===== config.mk =====
export PLATFORM = asap7
export DESIGN_NAME = mem_access_unit
export DESIGN_NICKNAME = d
export VERILOG_FILES = /design/src/rtl/mips_mem_pkg.sv /design/src/rtl/mem_lane_align.sv /design/src/rtl/mem_access_unit.sv
export SDC_FILE = /design/constraint.sdc
export NUM_CORES = 1
export LEC_CHECK = 0
export ABC_CLOCK_PERIOD_IN_PS = 820
export BUFFER_PORTS_ARGS = -buffer_cell BUFx2_ASAP7_75t_R
export CAP_MARGIN = 20
export CORE_AREA = 1.2 1.2 13.6 13.8
export CORNER = BC
export DETAILED_ROUTE_END_ITERATION = 10
export DIE_AREA = 0 0 14.8 15
export GPL_ROUTABILITY_DRIVEN = 1
export GPL_TIMING_DRIVEN = 0
export HOLD_SLACK_MARGIN = 12.0
export PLACE_DENSITY = 0.83
export SLEW_MARGIN = 20
export SYNTH_ARGS = -nofsm -noshare
export SYNTH_HDL_FRONTEND = slang
export SYNTH_SLANG_ARGS = --single-unit

===== constraint.sdc =====
# times in ps, capacitances in fF
create_clock -name clk -period 820 [get_ports clk]
set_clock_uncertainty 15 [all_clocks]
set_input_delay 164 -clock clk [delete_from_list [all_inputs] [get_ports clk]]
set_output_delay 164 -clock clk [all_outputs]
set_load 1 [all_outputs]

===== src/rtl/mips_mem_pkg.sv =====
// Shared encodings for the MEM-stage access unit: access sizes, RMW FSM states
// and the default RAM depth.
package mips_mem_pkg;

  localparam int DEPTH_WORDS_DEF = 256;

  localparam logic [1:0] SZ_BYTE = 2'b00;
  localparam logic [1:0] SZ_HALF = 2'b01;
  localparam logic [1:0] SZ_WORD = 2'b10;

  typedef enum logic {
    IDLE,
    RMW_WR
  } mem_state_e;

endpackage


===== src/rtl/mem_lane_align.sv =====
// Big-endian lane handling: extracts and extends a load lane from a RAM word,
// and merges store data into a base word for read-modify-write.
module mem_lane_align
  import mips_mem_pkg::*;
(
  input  logic [1:0]  size_i,
  input  logic        zext_i,
  input  logic [1:0]  offset_i,
  input  logic [31:0] rdWord_i,
  input  logic [31:0] baseWord_i,
  input  logic [31:0] storeData_i,
  output logic [31:0] loadExt_o,
  output logic [31:0] mergeWord_o
);

  logic [7:0]  byteLane;
  logic [15:0] halfLane;

  always_comb begin
    case (offset_i)
      2'd1:    byteLane = rdWord_i[23:16];
      2'd2:    byteLane = rdWord_i[15:8];
      2'd3:    byteLane = rdWord_i[7:0];
      default: byteLane = rdWord_i[31:24];
    endcase
    halfLane = offset_i[1] ? rdWord_i[15:0] : rdWord_i[31:16];

    case (size_i)
      SZ_BYTE: loadExt_o = zext_i ? {24'b0, byteLane} : {{24{byteLane[7]}}, byteLane};
      SZ_HALF: loadExt_o = zext_i ? {16'b0, halfLane} : {{16{halfLane[15]}}, halfLane};
      default: loadExt_o = rdWord_i;
    endcase
  end

  // Store merge: only the addressed lane is replaced, the rest comes from the base word.
  always_comb begin
    mergeWord_o = baseWord_i;
    case (size_i)
      SZ_BYTE: begin
        case (offset_i)
          2'd1:    mergeWord_o[23:16] = storeData_i[7:0];
          2'd2:    mergeWord_o[15:8]  = storeData_i[7:0];
          2'd3:    mergeWord_o[7:0]   = storeData_i[7:0];
          default: mergeWord_o[31:24] = storeData_i[7:0];
        endcase
      end
      SZ_HALF: begin
        if (offset_i[1]) mergeWord_o[15:0]  = storeData_i[15:0];
        else             mergeWord_o[31:16] = storeData_i[15:0];
      end
      default: mergeWord_o = storeData_i;
    endcase
  end

endmodule


===== src/rtl/mem_access_unit.sv =====
// MEM-stage access unit: single-cycle loads and word stores, two-cycle
// read-modify-write for sub-word stores, registered load data and fault pulse.
module mem_access_unit
  import mips_mem_pkg::*;
#(
  parameter int DEPTH_WORDS = DEPTH_WORDS_DEF,
  parameter int AW          = 8
) (
  input  logic        clk,
  input  logic        reset,
  input  logic        memRead,
  input  logic        memWrite,
  input  logic [1:0]  memSize,
  input  logic        memUnsigned,
  input  logic [31:0] addrIn,
  input  logic [31:0] dataIn,
  input  logic [31:0] ramDataIn,
  output logic        ramRead,
  output logic        ramWrite,
  output logic [31:0] ramAddr,
  output logic [31:0] ramDataOut,
  output logic [31:0] loadData,
  output logic        loadValid,
  output logic        stall,
  output logic        accessFault
);

  mem_state_e  state_q, state_d;
  logic [31:0] holdWord_q, holdWord_d;
  logic [31:0] loadData_q, loadData_d;
  logic        loadValid_q, loadValid_d;
  logic        accessFault_q, accessFault_d;

  logic        rdStrobe, wrStrobe, stallRaw;
  logic        req, fault, misaligned, outOfRange;
  logic [31:0] loadExt, mergeWord;

  assign req        = memRead | memWrite;
  assign misaligned = (memSize == SZ_HALF && addrIn[0]) ||
                      (memSize == SZ_WORD && addrIn[1:0] != 2'b00);
  assign outOfRange = (addrIn[31:AW+2] != '0) ||
                      ({2'b00, addrIn[31:2]} >= 32'(DEPTH_WORDS));
  assign fault      = req && ((memSize == 2'b11) || misaligned || outOfRange ||
                              (memRead && memWrite));

  mem_lane_align u_align (
    .size_i      (memSize),
    .zext_i      (memUnsigned),
    .offset_i    (addrIn[1:0]),
    .rdWord_i    (ramDataIn),
    .baseWord_i  (holdWord_q),
    .storeData_i (dataIn),
    .loadExt_o   (loadExt),
    .mergeWord_o (mergeWord)
  );

  always_comb begin
    state_d       = state_q;
    holdWord_d    = holdWord_q;
    loadData_d    = loadData_q;
    loadValid_d   = 1'b0;
    accessFault_d = 1'b0;
    rdStrobe      = 1'b0;
    wrStrobe      = 1'b0;
    stallRaw      = 1'b0;
    ramDataOut    = dataIn;
    case (state_q)
      IDLE: begin
        if (fault) begin
          accessFault_d = 1'b1;
        end else if (memRead) begin
          rdStrobe    = 1'b1;
          loadValid_d = 1'b1;
          loadData_d  = loadExt;
        end else if (memWrite && memSize == SZ_WORD) begin
          wrStrobe = 1'b1;
        end else if (memWrite) begin
          // Sub-word store: fetch the surrounding word while upstream is held.
          rdStrobe   = 1'b1;
          stallRaw   = 1'b1;
          holdWord_d = ramDataIn;
          state_d    = RMW_WR;
        end
      end
      RMW_WR: begin
        wrStrobe   = 1'b1;
        ramDataOut = mergeWord;
        state_d    = IDLE;
      end
      default: state_d = IDLE;
    endcase
  end

  always_ff @(posedge clk or posedge reset) begin
    if (reset) begin
      state_q       <= IDLE;
      holdWord_q    <= '0;
      loadData_q    <= '0;
      loadValid_q   <= 1'b0;
      accessFault_q <= 1'b0;
    end else begin
      state_q       <= state_d;
      holdWord_q    <= holdWord_d;
      loadData_q    <= loadData_d;
      loadValid_q   <= loadValid_d;
      accessFault_q <= accessFault_d;
    end
  end

  // Strobes are gated by reset so an in-flight RMW write is dropped immediately.
  assign ramRead     = rdStrobe & ~reset;
  assign ramWrite    = wrStrobe & ~reset;
  assign stall       = stallRaw & ~reset;
  assign ramAddr     = {{(32-AW){1'b0}}, addrIn[AW+1:2]};
  assign loadData    = loadData_q;
  assign loadValid   = loadValid_q;
  assign accessFault = accessFault_q;

endmodule


===== asap7_excerpts/config.mk =====
# Some lines of asap7/config.mk
# The design's config.mk overrides what is set with ?=.
export DONT_USE_CELLS          = *x1p*_ASAP7* *xp*_ASAP7*
export DONT_USE_CELLS          += SDF* ICG*
export MIN_ROUTING_LAYER       ?= M2
export MIN_CLK_ROUTING_LAYER   ?= M4
export MAX_ROUTING_LAYER       ?= M7

===== asap7_excerpts/tech.lef =====
# Some lines of asap7/lef/asap7_tech_1x_201209.lef
LAYER M2
  TYPE ROUTING ;
  DIRECTION HORIZONTAL ;
  WIDTH 0.018 ;
  PITCH 0.045 0.036 ;
END M2
LAYER M3
  TYPE ROUTING ;
  DIRECTION VERTICAL ;
  PITCH 0.036 ;
  WIDTH 0.018 ;
END M3
LAYER M4
  TYPE ROUTING ;
  DIRECTION HORIZONTAL ;
  PITCH 0.048 ;
  WIDTH 0.024 ;
END M4
LAYER M5
  TYPE ROUTING ;
  DIRECTION VERTICAL ;
  PITCH 0.048 ;
  WIDTH 0.024 ;
END M5
LAYER M6
  TYPE ROUTING ;
  DIRECTION HORIZONTAL ;
  PITCH 0.064 ;
  WIDTH 0.032 ;
END M6
LAYER M7
  TYPE ROUTING ;
  DIRECTION VERTICAL ;
  PITCH 0.064 ;
  WIDTH 0.032 ;
  TYPE ROUTING ;
  DIRECTION VERTICAL ;
END M7
# Some lines of asap7/lef/asap7sc7p5t_28_R_1x_220121a.lef
SITE asap7sc7p5t
  CLASS CORE ;
  SIZE 0.054 BY 0.270 ;
END asap7sc7p5t

===== asap7_excerpts/setRC.tcl =====
# Some lines of asap7/setRC.tcl
# Resistance in kohm and capacitance in fF, per um of wire. Final timing uses extracted values instead.
set_layer_rc -layer M2 -resistance 4.62311E-02 -capacitance 1.84542E-01
set_layer_rc -layer M3 -resistance 3.63251E-02 -capacitance 1.53955E-01
set_layer_rc -layer M4 -resistance 2.03083E-02 -capacitance 1.89434E-01
set_layer_rc -layer M5 -resistance 1.93005E-02 -capacitance 1.71593E-01
set_layer_rc -layer M6 -resistance 1.18619E-02 -capacitance 1.76146E-01
set_layer_rc -layer M7 -resistance 1.25311E-02 -capacitance 1.47030E-01
set_wire_rc -signal -resistance 3.23151E-02 -capacitance 1.73323E-01
set_wire_rc -clock -resistance 5.13971E-02 -capacitance 1.44549E-01

===== asap7_excerpts/cells.lib =====
/* An excerpt, not the whole library; the values are those that the flow read. Cells: for some kinds
   of gate, the type with the most instances after synthesis (run 1). Some cells of the worst setup
   path after synthesis (run 1) are included. Delay tables are given for some arcs of that path. All
   files have the units and conditions of the first. Other cells, attributes and tables are omitted.
   */
/* asap7/lib/NLDM/asap7sc7p5t_AO_RVT_FF_nldm_211120.lib.gz */
library (asap7sc7p5t_AO_RVT_FF_nldm_211120) {
  delay_model : table_lookup;
  capacitive_load_unit (1,ff);
  leakage_power_unit : "1pW";
  time_unit : "1ps";
  voltage_unit : "1V";
  nom_temperature : 0;
  nom_voltage : 0.77;
  operating_conditions (PVT_0P77V_0C) {
    process : 1;
    temperature : 0;
    voltage : 0.77;
  }
  cell (AO21x1_ASAP7_75t_R) {
    area : 0.08748;
    leakage_power () {
      value : 82.0151;
    }
    pin (Y) {
      direction : output;
      function : "(A1 * A2) + (B)";
    }
    pin (A1) {
      direction : input;
      capacitance : 0.620008;
      rise_capacitance : 0.620008;
      fall_capacitance : 0.611597;
    }
    pin (A2) {
      direction : input;
      capacitance : 0.634173;
      rise_capacitance : 0.634173;
      fall_capacitance : 0.634001;
    }
    pin (B) {
      direction : input;
      capacitance : 0.634463;
      rise_capacitance : 0.626818;
      fall_capacitance : 0.634463;
    }
  }
}
/* asap7/lib/NLDM/asap7sc7p5t_INVBUF_RVT_FF_nldm_220122.lib.gz */
library (asap7sc7p5t_INVBUF_RVT_FF_nldm_211120) {
  lu_table_template (delay_template_7x7_x1) {
    variable_1 : input_net_transition;
    variable_2 : total_output_net_capacitance;
  }
  cell (BUFx2_ASAP7_75t_R) {
    area : 0.0729;
    leakage_power () {
      value : 86.9786;
    }
    pin (Y) {
      direction : output;
      function : "A";
    }
    pin (A) {
      direction : input;
      capacitance : 0.577042;
      rise_capacitance : 0.577042;
      fall_capacitance : 0.576706;
    }
  }
  cell (INVx1_ASAP7_75t_R) {
    area : 0.04374;
    pin (Y) {
      direction : output;
      function : "!A";
      timing () {
        related_pin : "A";
        timing_sense : negative_unate;
        timing_type : combinational;
        cell_rise (delay_template_7x7_x1) {
          index_1 ("5, 10, 20, 40, 80, 160, 320");
          index_2 ("0.72, 1.44, 2.88, 5.76, 11.52, 23.04, 46.08");
          values ( \
            "5.14806, 7.10554, 10.9386, 18.4988, 33.611, 63.8098, 124.057", \
            "6.61307, 8.77241, 12.5882, 20.1878, 35.2695, 65.3812, 125.717", \
            "8.68634, 11.5546, 16.0743, 23.6779, 38.7117, 68.7532, 129.057", \
            "11.5826, 15.3862, 21.4407, 30.6086, 45.8807, 76.0423, 136.01", \
            "15.5679, 20.7902, 28.861, 41.2033, 59.6935, 89.9615, 149.886", \
            "21.3729, 28.3053, 39.0587, 55.8996, 80.5968, 117.616, 178.899", \
            "30.1036, 39.2435, 53.6985, 75.924, 109.691, 159.007, 233.942" \
          );
        }
      }
    }
    pin (A) {
      direction : input;
      capacitance : 0.683716;
      rise_capacitance : 0.683678;
      fall_capacitance : 0.683716;
    }
  }
}
/* asap7/lib/NLDM/asap7sc7p5t_SIMPLE_RVT_FF_nldm_211120.lib.gz */
library (asap7sc7p5t_SIMPLE_RVT_FF_nldm_250407) {
  lu_table_template (delay_template_7x7) {
    variable_1 : input_net_transition;
    variable_2 : total_output_net_capacitance;
  }
  cell (AND4x1_ASAP7_75t_R) {
    area : 0.10206;
    pin (Y) {
      direction : output;
      function : "(A * B * C * D)";
      timing () {
        related_pin : "B";
        timing_sense : positive_unate;
        timing_type : combinational;
        cell_rise (delay_template_7x7) {
          index_1 ("5, 10, 20, 40, 80, 160, 320");
          index_2 ("0.72, 1.44, 2.88, 5.76, 11.52, 23.04, 46.08");
          values ( \
            "20.3351, 23.2283, 28.0631, 36.4554, 51.9949, 82.307, 142.704", \
            "21.2481, 24.134, 28.9659, 37.358, 52.9047, 83.2212, 143.623", \
            "23.2168, 26.0965, 30.9288, 39.3194, 54.8652, 85.2012, 145.603", \
            "26.3191, 29.2817, 34.2178, 42.7747, 58.3775, 88.7442, 149.107", \
            "30.9595, 33.9873, 38.9708, 47.5331, 63.3393, 93.8658, 154.26", \
            "37.8233, 40.9792, 46.0885, 54.7429, 70.5113, 101.122, 161.884", \
            "48.0208, 51.5069, 56.9477, 65.8693, 81.8156, 112.438, 173.087" \
          );
        }
      }
    }
    pin (A) {
      direction : input;
      capacitance : 0.65759;
      rise_capacitance : 0.656388;
      fall_capacitance : 0.65759;
    }
    pin (B) {
      direction : input;
      capacitance : 0.613859;
      rise_capacitance : 0.613859;
      fall_capacitance : 0.603316;
    }
    pin (C) {
      direction : input;
      capacitance : 0.612111;
      rise_capacitance : 0.612111;
      fall_capacitance : 0.600632;
    }
    pin (D) {
      direction : input;
      capacitance : 0.630056;
      rise_capacitance : 0.630056;
      fall_capacitance : 0.617848;
    }
  }
}
/* asap7/lib/NLDM/asap7sc7p5t_SEQ_RVT_FF_nldm_220123.lib */
library (asap7sc7p5t_SEQ_RVT_FF_nldm_220123) {
  cell (DFFASRHQNx1_ASAP7_75t_R) {
    area : 0.37908;
    leakage_power () {
      value : 190.671;
    }
    pin (QN) {
      direction : output;
      function : "IQN";
    }
    pin (CLK) {
      direction : input;
      capacitance : 0.503152;
      rise_capacitance : 0.503152;
      fall_capacitance : 0.502958;
    }
    pin (D) {
      direction : input;
      capacitance : 0.623429;
      rise_capacitance : 0.623429;
      fall_capacitance : 0.620511;
    }
    pin (RESETN) {
      direction : input;
      capacitance : 0.802909;
      rise_capacitance : 0.802909;
      fall_capacitance : 0.800303;
    }
    pin (SETN) {
      direction : input;
      capacitance : 1.16446;
      rise_capacitance : 1.16211;
      fall_capacitance : 1.16446;
    }
    ff (IQN,IQNN) {
      clear : "!SETN";
      clocked_on : "CLK";
      next_state : "!D";
      preset : "!RESETN";
    }
  }
}

Word level (Yosys, flattened, before mapping)
Cells that the tools add are included.
{"block": "totals", "output_inout_bits": 101, "in_bits": 103, "ff_bits": 67, "word_cells": 68}
{"block": "classes", "order_cmp": 1, "eq_ne": 6, "bitwise_logic": 9, "mux": 31, "n_reduce_logical": 16}
{"op": "$pmux W32 S2", "n": 2}
{"op": "$mux W32", "n": 3}
{"op": "$mux W16", "n": 3}
{"op": "$mux W8", "n": 4}
{"op": "$ge A30 B9 Y1 const B", "n": 1}
{"op": "$pmux W8 S3", "n": 1}
{"op": "$reduce_bool A22 Y1", "n": 1}
{"op": "$mux W1", "n": 16}
{"op": "$eq A2 B2 Y1 const B", "n": 4}
{"op": "$logic_and A1 B1 Y1", "n": 5}
{"op": "$logic_or A1 B1 Y1", "n": 5}
{"op": "$not A1 Y1", "n": 5}
{"op": "$reduce_and A5 Y1", "n": 1}
{"op": "$eq A2 B1 Y1 const B", "n": 2}
{"op": "$pmux W1 S2", "n": 2}
{"op": "$and A1 B1 Y1", "n": 3}
{"op": "$reduce_and A3 Y1", "n": 1}
{"op": "$reduce_or A3 Y1", "n": 1}
{"op": "$logic_not A2 Y1", "n": 1}
{"op": "$reduce_bool A2 Y1", "n": 1}
{"op": "$or A1 B1 Y1", "n": 1}

Depth between registers and ports, before layout
Gate-level depths: netlist (run 1).
{"block": "depth", "word_depth": 10, "depth_mapped": 8, "depth_no_buf": 5}

Hierarchy
A second synthesis (run 1) with hierarchy kept.
{"block": "unflattened", "cells_unflattened": 676, "hier_area_um2": 81.488}
{"module": "mem_access_unit", "n_inst": 1, "area_each_um2": 54.500, "cells_each": 411, "seq_area_each_um2": 25.398}
{"module": "mem_lane_align", "n_inst": 1, "area_each_um2": 26.988, "cells_each": 265, "seq_area_each_um2": 0.000}

Worst setup path after synthesis (run 1)
No wires, ideal clock.
{"block": "synth_timing", "path_type": "input -> output", "from": "input reset", "to": "output ramRead", "stages": 2, "t_arrival_ps": 357.7, "path_buffers": 0, "required_time_ps": 641.0, "path_slack_ps": 283.3, "cell_sequence": "INVx1 -> AND4x1"}
{"block": "synth_via", "elab_chain_cells": 2}
{"element": "start, declared", "line_no": "mem_access_unit.sv:10", "source": "input logic reset,"}
{"element": "$not A1 Y1", "line_no": "mem_access_unit.sv:111", "source": "assign ramRead = rdStrobe & ~reset;"}
{"element": "$and A1 B1 Y1", "line_no": "mem_access_unit.sv:111"}
{"element": "end, declared", "line_no": "mem_access_unit.sv:18", "source": "output logic ramRead,"}
No other way between the ends.

Worst setup path after layout (run 1)
{"block": "layout_timing", "from": "input memSize[1]", "to": "output ramDataOut[6]"}
{"block": "layout_via", "elab_chain_cells": 3, "word_cells_on_any_way": 4, "cone_classes": "1 x eq/ne; 2 x mux; 1 x reduce/logical"}
{"element": "start, declared", "line_no": "mem_access_unit.sv:13", "source": "input logic [1:0] memSize,"}
{"element": "$eq A2 B1 Y1 or $logic_not A2 Y1 (tied branches)", "line_no": "mem_lane_align.sv:38", "source": "case (size_i)"}
{"element": "$pmux W32 S2 *", "line_no": "mem_lane_align.sv:38"}
{"element": "$mux W32 *", "line_no": "mem_access_unit.sv:67", "source": "case (state_q)"}
{"element": "end, declared", "line_no": "mem_access_unit.sv:21", "source": "output logic [31:0] ramDataOut,"}
Mark *: on every way between the ends. The rest lies on a longest branch, timed or not.

The excerpt's cells in the synthesized netlist (run 1)
{"cell_type": "AO21x1", "n": 77, "total_area_um2": 6.736}
{"cell_type": "DFFASRHQNx1", "n": 67, "total_area_um2": 25.398}
{"cell_type": "BUFx2", "n": 64, "total_area_um2": 4.666}
{"cell_type": "INVx1", "n": 55, "total_area_um2": 2.406}
{"cell_type": "AND4x1", "n": 1, "total_area_um2": 0.102}
{"cell_type": "types not in the excerpt (25)", "n": 280, "total_area_um2": 28.402}
{"cell_type": "all cells", "n": 544, "total_area_um2": 67.710}

Cell delays on the worst setup path before layout (run 1)
No wires, ideal clock.
{"block": "synth_launch", "path_type": "input -> output", "input_arrival_ps": 164.0}
{"cell_type": "INVx1", "arc": "A to Y", "edges": "fall to rise", "input_slew_ps": 0.0, "output_load_fF": 54.41, "arc_delay_ps": 144.1, "t_out_ps": 308.1}
{"cell_type": "AND4x1", "arc": "B to Y", "edges": "rise to rise", "input_slew_ps": 322.9, "output_load_fF": 1.00, "arc_delay_ps": 49.6, "t_out_ps": 357.7}
{"block": "synth_capture", "t_arrival_ps": 357.7, "required_time_ps": 641.0, "path_slack_ps": 283.3}

==> metrics.yaml, run 1 <==
synthesis:
  ys.warnings.count: 1
  yosys.area_share.adder_pct: 0
  synth_compound_gate_area_share_pct: 28.73
  combinational_family_with_the_most_area_after_synthesis: "compound AO/OA/AOI/OAI gates"
  ys_top_cells_by_area: "DFFASRHQNx1_ASAP7_75t_R, AO21x1_ASAP7_75t_R, OA21x2_ASAP7_75t_R"
  postSynthCellCount: 544
  yosys.area.top_type_share_pct: 37.51
  synthXorXnorAreaFrac_pct: 0
  yosysTopAreaCell: "DFFASRHQNx1_ASAP7_75t_R"
  synthSimpleGateAreaFrac_pct: 22.20
  yosys.cell_types.count: 30
  syn-cell-area_um2: 67.71
  post_synth.cell_area_avg_um2: 0.1245
  ys_ff_latch: 67
  synth_sequential_area_ratio_pct: 37.51
drt:
  finalWirelength_um: 1946
  routed_len_inst_um: 2.136
  vias_per_cell: 6.622
  drtAntennaViolNets: 0
  initialDrtViolationCount: 176
  dr_total_vias: 6033
  drtPass1Iterations: 4
  drc: 0
worst_hold_path:
  worstHoldStart: "loadData[7]"
  min_delay_path_depth: 1
  min_path_type: "reg -> reg"
  destination_of_the_worst_hold_path: "loadData[7]"
power_and_ir_drop:
  leakage_nw: 51.78
  power_per_cell_area_mw_per_mm2: 2633
  max-vdd-ir-drop_mv: 0.6721
  fin_total_pwr_mw: 0.2340
sta:
  fin_tns_setup_ps: 0
  max_clock_freq_mhz: 1892
  worst_pin_slew_ps: 51.87
  finalWorstPathRequiredPeriod_ps: 528.5
  grt_setup_unrepaired: "false"
  maxSlewViolCount: 0
  holdWs_ps: 23.33
  report.final.hold_viol_count: 0
  finalSetupViolations: 0
  finalCritPeriodShare_pct: 64.45
  worst_slew_slack_as_a_fraction_of_its_limit_pct: 83.79
final_layout:
  drive_gt1_share_pct: 48.11
  nNetsFinal: 917
  area_growth_syn_to_layout_pct: 31.27
  most-common-layout-cells: "BUFx2_ASAP7_75t_R, AO21x1_ASAP7_75t_R, DFFASRHQNx1_ASAP7_75t_R, TIEHIx1_ASAP7_75t_R, INVx1_ASAP7_75t_R"
  num_antenna_cells: 0
  final_common_cell: "BUFx2_ASAP7_75t_R"
setup_path:
  critical-path-top-delay-family: "buffers and inverters"
  crit_path_max_incr_delay_ps: 27
  ff2ff_path_depth: 6
  critical_path.reg2reg.endpoint: "holdWord_q[17]"
  timing.rr.start: "state_q"
  worstSetupPathType: "in -> out"
  worst_ep_arrival_time_ps: 350
  series_of_cell_instances_along_the_critical_path: "BUFx2 > BUFx2 > OR2x2 > BUFx2 > AO21x1 > BUFx2 > BUFx2 > NOR2x1 > AO21x1 > BUFx2"
  critical_path.max_fanout: 10
  critical_path_buf_inv_count: 6
  crit_top_cell: "BUFx2_ASAP7_75t_R"
  required_ps: 641
  critical_path.slowest_cell: "BUFx2_ASAP7_75t_R"
  r2r_slack_ps: 602
  crit_path_end_kind: "output pin"
  start_kind: "input port"
global_route:
  globalRoutem2Util_pct: 23.36
  grt_util_m3_pct: 18.76
  via_count_of_the_first_global_routing_pass: 5506
  grt_use_m4_pct: 4.788
  globalRouteOverflowTotal: 0
  global_route.usage.total_pct: 10.39
  grt_pass1_wl_um: 2877
  grt_start_max_net_pins: 34
  gr-max-usage-layer: "M2"
die:
  num_rows: 46
  start_util_pct: 44.28
  die-width_um: 14.80
  die_area_um2: 222.0
  core_region_area_um2: 152.9
  io_pins: 204
  dieHeight_um: 15
run:
  maxCapViolCount: 0
clocking:
  post_cts.resized_instances: 0
  postCtsHoldBufs: 0
  cts_tree: "built"
  clk_pin_slew_ps: 15
  worst_skew_pair_later_pin_latency_ps: 46
  cts_max_level: 3
  cts_buffer_count: 9
  root_buffer: "BUFx4_ASAP7_75t_R"
  post_cts.repair.setup_buffers: 0
  clock_path_buffers: 2
  numClockSinks: 67
placed_design:
  gp_congestion: 0.6087
  portBuffers: 168
  post-dp-hpwl_um: 1623
outcome:
  status: "completed"
[sequential cells by signal, indices dropped and copies added (netlist names)]
register,flops
accessFault,1
holdWord_q,32
state_q,1
loadData,32
loadValid,1
[per-layer routing]
| layer | part of all wire (%) | vias up | wire, um |
|---|---|---|---|
| M4 | 18 | 114 | 351 |
| M3 | 43 | 527 | 836 |
| M1 | - | 2271 | - |
| M5 | 5.7 | 0 | 110 |
| M2 | 33 | 3121 | 648 |
| M6 | 0 | 0 | 0 |
| M7 | 0 | - | 0 |
[layout make-up]
type,count,area (um^2)
timing repair buffer,170,12.89
clock inverter,1,0.07290
inverter,56,2.479
tie,91,3.980
multi-input combinational,348,34.48
tap,92,2.683
sequential,67,25.40
buffer,71,5.278
clock buffer,15,1.618
fill,845,64.04
[where the power goes]
group / switching [mW] / total, mW / internal [mW]
registers: 0.0000270 / 0.0859 / 0.0859
clock network: 0.0414 / 0.0879 / 0.0464
logic: 0.0301 / 0.0602 / 0.0301
total: 0.0715 / 0.234 / 0.162
[kinds of logic after synthesis]
logic type / after synthesis
AO/OA/AOI/OAI: 182
buffers and inverters: 127
flip-flops: 67
other: 2
AND/OR/NAND/NOR: 166
[metrics by stage]
stage / cell area [um^2] / worst slack, ps / utilization, % / instances
after detailed placement: 87.19 / 292.7 / 57.02 / 895
after floorplan: 71.60 / 283.3 / - / 633
after global placement: 86.53 / 223.2 / 56.59 / 893
after CTS: 88.88 / 292.1 / 58.12 / 911
after global routing: 88.88 / 286.0 / 58.12 / 911
final: 88.88 / 291.5 / 58.12 / 911
[synthesized netlist by cell type]
cell,count
NOR3x1_ASAP7_75t_R,1
AND4x1_ASAP7_75t_R,1
AO221x1_ASAP7_75t_R,7
AND2x2_ASAP7_75t_R,47
AO21x1_ASAP7_75t_R,77
BUFx3_ASAP7_75t_R,7
DFFASRHQNx1_ASAP7_75t_R,67
OA22x2_ASAP7_75t_R,12
OR3x1_ASAP7_75t_R,8
INVx2_ASAP7_75t_R,1
AO211x2_ASAP7_75t_R,3
AOI211x1_ASAP7_75t_R,1
AOI21x1_ASAP7_75t_R,1
OAI21x1_ASAP7_75t_R,2
TIELOx1_ASAP7_75t_R,1
OA21x2_ASAP7_75t_R,50
NAND2x1_ASAP7_75t_R,43
AO22x1_ASAP7_75t_R,8
INVx1_ASAP7_75t_R,55
OR5x1_ASAP7_75t_R,3
OA211x2_ASAP7_75t_R,10
BUFx2_ASAP7_75t_R,64
OR4x1_ASAP7_75t_R,20
OR2x2_ASAP7_75t_R,11
NOR2x1_ASAP7_75t_R,29
AND3x1_ASAP7_75t_R,2
AO32x1_ASAP7_75t_R,10
TIEHIx1_ASAP7_75t_R,1
OR5x2_ASAP7_75t_R,1
AO31x2_ASAP7_75t_R,1
[how the worst max path moves through the flow]
| stage | to | from | cells after the start |
|---|---|---|---|
| final | ramDataOut[6] | memSize[1] | 10 |
| after global placement | ramRead | reset | 4 |
| after global routing | ramDataOut[7] | memSize[1] | 10 |
| after CTS | ramDataOut[6] | memSize[1] | 10 |
| after detailed placement | ramDataOut[6] | memSize[1] | 10 |
| after floorplan | ramRead | reset | 2 |
No activity file was read; power rests on OpenSTA's default activity.
==> run 2, diff against run 1 <==
--- a/config.mk
+++ b/config.mk
@@ -5,13 +5,14 @@
 export SDC_FILE = /design/constraint.sdc
 export NUM_CORES = 1
 export LEC_CHECK = 0
-export ABC_CLOCK_PERIOD_IN_PS = 820
+export ABC_AREA = 1
+export ABC_CLOCK_PERIOD_IN_PS = 440
 export BUFFER_PORTS_ARGS = -buffer_cell BUFx2_ASAP7_75t_R
 export CAP_MARGIN = 20
-export CORE_AREA = 1.2 1.2 13.6 13.8
+export CORE_AREA = 1.2 1.2 14.9 15.1
 export CORNER = BC
 export DETAILED_ROUTE_END_ITERATION = 10
-export DIE_AREA = 0 0 14.8 15
+export DIE_AREA = 0 0 16.1 16.3
 export GPL_ROUTABILITY_DRIVEN = 1
 export GPL_TIMING_DRIVEN = 0
 export HOLD_SLACK_MARGIN = 12.0
==> constraint.sdc (replaced) <==
# times in ps, capacitances in fF
create_clock -name clk -period 440 [get_ports clk]
set_clock_uncertainty 15 [all_clocks]
set_input_delay 88 -clock clk [delete_from_list [all_inputs] [get_ports clk]]
set_output_delay 88 -clock clk [all_outputs]
set_load 1 [all_outputs]
==> run 2 against run 1 <==
Hold slack better by 5.4 ps; worst setup slack worse by 240 ps; synthesized cell count is 27% higher; non-clock buffer count shrank 1; sequential share of layout area down 4.2 points; area after synthesis grew 23%; first-iteration DRC count decreased by 26%; largest cell class unchanged; via count rose by 13%; clock power increased by 77%.
==> metrics.yaml, run 2 <==
outcome:
  status: "completed"
drt:
  dr_total_vias: 6825
  routed_len_inst_um: 2.027
  vias_per_cell: 6.414
  routed-wl-m3_um: 938
  initialDrtViolationCount: 131
  finalWirelength_um: 2157
  drtAntennaViolNets: 0
  m2Wirelength_um: 714
  m4RoutedLength_um: 318
  drc: 0
  drtPass1Iterations: 4
sta:
  finalCritPeriodShare_pct: 88.10
  finalSetupViolations: 0
  finalWorstPathRequiredPeriod_ps: 387.6
  worst_slew_slack_as_a_fraction_of_its_limit_pct: 73.68
  holdWs_ps: 28.77
  max_clock_freq_mhz: 2580
  report.final.hold_viol_count: 0
  fin_tns_setup_ps: 0
  worst_pin_slew_ps: 84.24
  grt_setup_unrepaired: "false"
  maxSlewViolCount: 0
synthesis:
  yosys.cell_types.count: 32
  syn-cell-area_um2: 83.03
  ys_ff_latch: 67
  yosys.area.top_type_share_pct: 30.59
  synth_sequential_area_ratio_pct: 30.59
  ys_top_cells_by_area: "DFFASRHQNx1_ASAP7_75t_R, NOR2x1_ASAP7_75t_R, AOI21x1_ASAP7_75t_R"
  netlist_top_cells_count: "NOR2x1_ASAP7_75t_R, INVx1_ASAP7_75t_R, DFFASRHQNx1_ASAP7_75t_R, AOI21x1_ASAP7_75t_R, OAI21x1_ASAP7_75t_R"
  synth_top_flop_cell: "DFFASRHQNx1_ASAP7_75t_R"
  synth.most_common_cell: "NOR2x1_ASAP7_75t_R"
  post_synth.cell_area_avg_um2: 0.1202
  async_reset_ff_share_pct: 100.0
  postSynthCellCount: 691
  yosysTopAreaCell: "DFFASRHQNx1_ASAP7_75t_R"
  ys.warnings.count: 1
final_layout:
  fin_area_um2: 104.1
  nNetsFinal: 1062
  drive_gt1_share_pct: 34.54
  num_antenna_cells: 0
  most-common-layout-cells: "BUFx2_ASAP7_75t_R, NOR2x1_ASAP7_75t_R, INVx1_ASAP7_75t_R, DFFASRHQNx1_ASAP7_75t_R, TIEHIx1_ASAP7_75t_R"
  area_growth_syn_to_layout_pct: 25.43
  final_common_cell: "BUFx2_ASAP7_75t_R"
setup_path:
  worst_ep_arrival_time_ps: 285
  critical_path.reg2reg.endpoint: "holdWord_q[29]"
  timing.rr.start: "state_q"
  r2r_slack_ps: 231
  worstSetupPathType: "reg -> out"
  ff2ff_path_depth: 7
  critical_path.max_fanout: 10
  start_kind: "flop"
  crit_path_end_kind: "output pin"
  required_ps: 337
power_and_ir_drop:
  leakage_nw: 52.27
  swShare_pct: 39.83
  max-vdd-ir-drop_mv: 2.254
  clkPwrFrac_pct: 20.7
  fin_total_pwr_mw: 0.7544
  cellInternalPower_mw: 0.4539
  comb_power_share_pct: 41.5
  netSwitchingPower_mw: 0.3005
  power_per_cell_area_mw_per_mm2: 7244
  power_frac_seq_pct: 37.7
global_route:
  globalRouteOverflowTotal: 0
  grt_pass1_wl_um: 3290
  grt_start_max_net_pins: 35
  via_count_of_the_first_global_routing_pass: 6405
  global_route.usage.total_pct: 9.894
clocking:
  post_cts.repair.setup_buffers: 0
  clock_path_buffers: 2
  cts_buffer_count: 9
  numClockSinks: 67
  worst_skew_pair_later_pin_latency_ps: 48
  root_buffer: "BUFx4_ASAP7_75t_R"
  cts_max_level: 3
  cts_tree: "built"
  clk_pin_slew_ps: 19
  post_cts.resized_instances: 0
  postCtsHoldBufs: 0
die:
  core_region_area_um2: 183.7
  io_pins: 204
  start_util_pct: 45.20
  die-width_um: 16.10
  dieHeight_um: 16.30
  num_rows: 50
  die_area_um2: 262.4
placed_design:
  placedInstanceArea_um2: 102.6
  post-dp-hpwl_um: 1848
  portBuffers: 166
  gp_congestion: 0.6799
run:
  maxCapViolCount: 0
worst_hold_path:
  min_path_type: "in -> async"
run 2: cell count changes after synthesis, sizes merged, moves of 20 or more:
cell and change:
AO21 -28, NOR2 +94, OA21 -36, OR4 -20, AOI21 +65, OAI21 +61, INV +44
run 2: area by class of cell:
cell class                 count  area, um^2
clock buffer                   9      0.9185
clock inverter                 7      0.6269
inverter                     100       4.491
timing repair buffer         168       12.74
fill                         992       79.56
multi-input combinational    450       46.35
tie                           91       3.980
tap                          100       2.916
sequential                    67       25.40
buffer                        72       6.721
run 2: logic make-up (layout without fill, tap and decap cells):
group                  Yosys count  in the layout  synth area share (%)
AO/OA/AOI/OAI                  234            234                 32.06
AND/OR/NAND/NOR                216            216                 23.76
buffers and inverters          172            356                 13.49
flip-flops                      67             67                 30.59
other                            2             91                0.1054
run 2: through the flow:
| stage | setup slack [ps] | util, % | instances |
|---|---|---|---|
| floorplan | 60.14 | - | 780 |
| global placement | -14.66 | 55.49 | 1046 |
| detailed placement | 68.53 | 55.85 | 1048 |
| CTS | 52.32 | 56.69 | 1064 |
| global route | 37.00 | 56.69 | 1064 |
| finish | 52.35 | 56.69 | 1064 |
run 2: worst max-delay path by stage:
stage                    start             to  slack [ps]
floorplan                reset        ramRead          60
global placement         reset        ramRead         -15
detailed placement  memSize[1]  ramDataOut[7]          69
CTS                    state_q  ramDataOut[7]          52
global route           state_q  ramDataOut[7]          37
finish                 state_q  ramDataOut[7]          52
run 2: routing by layer:
| layer | vias to the layer above | track usage, % | part of all wire [%] |
|---|---|---|---|
| M4 | 140 | 4.460 | 15 |
| M3 | 578 | 17.85 | 43 |
| M5 | 2 | 5.276 | 8.6 |
| M1 | 2635 | - | - |
| M7 | - | 0 | 0 |
| M2 | 3468 | 21.40 | 33 |
| M6 | 2 | 0 | 0 |
run 2: power by group through the flow:
stage	clock, mW	combinational, mW	sequential (mW)
after CTS	0.159	0.315	0.285
after global placement	0	0.308	0.291
final	0.156	0.313	0.285
after floorplan	0	0.230	0.289
after detailed placement	0	0.314	0.291
after global routing	0.166	0.331	0.287
run 2: worst max-delay path, stage by stage (launching register included):
cell	delay [ps]
DFFASRHQNx1_ASAP7_75t_R	44
BUFx6f_ASAP7_75t_R	21
NOR2x2_ASAP7_75t_R	23
INVx1_ASAP7_75t_R	33
AO21x1_ASAP7_75t_R	25
BUFx3_ASAP7_75t_R	20
BUFx3_ASAP7_75t_R	23
NAND2x1_ASAP7_75t_R	10
OA21x2_ASAP7_75t_R	16
BUFx2_ASAP7_75t_R	14
==> run 3, diff against run 2 <==
--- a/config.mk
+++ b/config.mk
@@ -6,7 +6,7 @@
 export NUM_CORES = 1
 export LEC_CHECK = 0
 export ABC_AREA = 1
-export ABC_CLOCK_PERIOD_IN_PS = 440
+export ABC_CLOCK_PERIOD_IN_PS = 340
 export BUFFER_PORTS_ARGS = -buffer_cell BUFx2_ASAP7_75t_R
 export CAP_MARGIN = 20
 export CORE_AREA = 1.2 1.2 14.9 15.1
@@ -21,3 +21,4 @@
 export SYNTH_ARGS = -nofsm -noshare
 export SYNTH_HDL_FRONTEND = slang
 export SYNTH_SLANG_ARGS = --single-unit
+export TNS_END_PERCENT = 30
==> constraint.sdc (replaced) <==
# times in ps, capacitances in fF
create_clock -name clk -period 340 [get_ports clk]
set_clock_uncertainty 15 [all_clocks]
set_input_delay 68 -clock clk [delete_from_list [all_inputs] [get_ports clk]]
set_output_delay 68 -clock clk [all_outputs]
set_load 1 [all_outputs]
==> run 3 against run 2 <==
Core utilization grew 0.055 points; hold slack lost 10 ps; non-clock buffer count grew 1; sequential power grew 29%; critical endpoint is now ramDataOut[12]; largest cell class unchanged; first-iteration DRC count grew 3.8%; cell count is essentially flat; sequential share of layout area is essentially flat; combinational power grew 30%; flip-flop and latch count is the same.
==> metrics.yaml, run 3 (same netlist as run 2, synthesis figures left out) <==
drt:
  vias_per_cell: 6.422
  finalWirelength_um: 2160
  m4RoutedLength_um: 311
  drc: 0
  routed_len_inst_um: 2.028
  routed-wl-m3_um: 945
  drtAntennaViolNets: 0
  drtPass1Iterations: 4
  dr_total_vias: 6839
  m2Wirelength_um: 718
  initialDrtViolationCount: 136
clocking:
  cts_buffer_count: 9
  clock_path_buffers: 2
  cts_max_level: 3
  root_buffer: "BUFx4_ASAP7_75t_R"
  worst_skew_pair_later_pin_latency_ps: 47
  numClockSinks: 67
  clk_pin_slew_ps: 20
  cts_tree: "built"
die:
  start_util_pct: 45.20
  num_rows: 50
  core_region_area_um2: 183.7
  io_pins: 204
  dieHeight_um: 16.30
  die_area_um2: 262.4
  die-width_um: 16.10
sta:
  grt_setup_unrepaired: "false"
  finalSetupViolations: 0
  holdWs_ps: 18.57
  worst_slew_slack_as_a_fraction_of_its_limit_pct: 73.67
  maxSlewViolCount: 0
  report.final.hold_viol_count: 0
  worst_pin_slew_ps: 84.25
  finalCritPeriodShare_pct: 97.97
  setup_ws_ps: 6.905
  finalWorstPathRequiredPeriod_ps: 333.1
  max_clock_freq_mhz: 3002
  fin_tns_setup_ps: 0
worst_hold_path:
  min_path_type: "in -> reg"
  worstHoldStart: "memRead"
placed_design:
  portBuffers: 166
  place_ws_ps: 8.534
  post-dp-hpwl_um: 1848
  gp_congestion: 0.6799
setup_path:
  worstSetupPathType: "in -> out"
  required_ps: 257
  worst_ep_arrival_time_ps: 250
  critical_path_buf_inv_count: 5
  critical_path.slowest_cell: "AND3x1_ASAP7_75t_R"
  critical_path.max_fanout: 10
  start_kind: "input port"
  critical-path-top-delay-family: "buffers and inverters"
  worst_setup_path_startpoint: "memSize[1]"
  timing.rr.start: "state_q"
  crit_path_max_incr_delay_ps: 38
  series_of_cell_instances_along_the_critical_path: "BUFx6f > BUFx3 > INVx2 > AND3x1 > NOR2x1 > INVx1 > AND2x2 > AO21x1 > BUFx2"
  crit_path_end_kind: "output pin"
global_route:
  grt_pass1_wl_um: 3294
  via_count_of_the_first_global_routing_pass: 6410
  global_route.usage.total_pct: 9.902
  grt_start_max_net_pins: 35
  globalRouteOverflowTotal: 0
power_and_ir_drop:
  leakage_nw: 52.35
  power_per_cell_area_mw_per_mm2: 9373
  max-vdd-ir-drop_mv: 2.913
final_layout:
  drive_gt1_share_pct: 34.72
  nNetsFinal: 1063
  sequential_cell_area_um2: 25.40
  multi_input_area_um2: 46.35
  final_common_cell: "BUFx2_ASAP7_75t_R"
  final_core_util_pct: 56.75
  n_fill_cell: 992
  num_antenna_cells: 0
  most-common-layout-cells: "BUFx2_ASAP7_75t_R, NOR2x1_ASAP7_75t_R, INVx1_ASAP7_75t_R, DFFASRHQNx1_ASAP7_75t_R, TIEHIx1_ASAP7_75t_R"
  area_growth_syn_to_layout_pct: 25.55
run:
  maxCapViolCount: 0
outcome:
  status: "completed"
run 3: changes by cell type in the layout (fill, tap and decap cells not counted):
cell and change:
BUFx2_ASAP7_75t_R +1, INVx1_ASAP7_75t_R -1, INVx3_ASAP7_75t_R +1
run 3: cell type report:
class | instances | share of cell area, %
sequential | 67 | 24.36
inverter | 100 | 4.336
tie | 91 | 3.818
clock buffer | 9 | 0.8811
tap | 100 | 2.797
clock inverter | 7 | 0.6014
multi-input combinational | 450 | 44.46
timing repair buffer | 170 | 12.38
buffer | 71 | 6.364
run 3: through the flow:
stage | cells | instance area (um^2) | total power [mW]
floorplan | 780 | 86.93 | 0.6721
global placement | 1046 | 101.9 | 0.7752
detailed placement | 1048 | 102.6 | 0.7822
CTS | 1066 | 104.3 | 0.9812
global route | 1065 | 104.2 | 1.015
finish | 1065 | 104.2 | 0.9771
run 3: repair_timing:
action                     CTS  global route
pin swaps                    1             0
hold endpoints to repair     8             0
setup buffers                1             0
setup endpoints to repair   11             1
resized for setup            2             0
hold buffers                 1             0
run 3: path summary, 6_finish.rpt:
kind	endpoint	cells past startpoint	slack, ps
worst max-delay path	ramDataOut[12]	9	7
worst min-delay path	loadData[14]	3	19
worst max register to register	holdWord_q[29]	7	130
worst min register to register	loadData[19]	3	30
max in group asynchronous	loadData[27]	5	214
min in group asynchronous	holdWord_q[0]	3	21
run 3: metal layers:
metal	global-route usage (%)	up-vias	share of wire [%]
M4	4.460	142	14
M3	17.88	569	44
M6	0	2	0
M5	5.276	2	8.5
M7	0	-	0
M2	21.40	3487	33
M1	-	2637	-
run 3: where the power goes:
part           total, mW  switching, mW  internal (mW)  leakage, nW
registers          0.368         0.0276          0.341         7.92
clock network      0.203          0.125         0.0773         1.16
logic              0.406          0.236          0.170         43.3
total              0.977          0.389          0.588         52.3
run 3: worst register-to-register path, delay by kind of cell (launching register included):
| kind | cells | stage delay, ps |
|---|---|---|
| buffers and inverters | 4 | 95 |
| DFF | 1 | 44 |
| AOI/OAI and AO/OA | 2 | 33 |
| and+or+nand+nor | 1 | 9 |
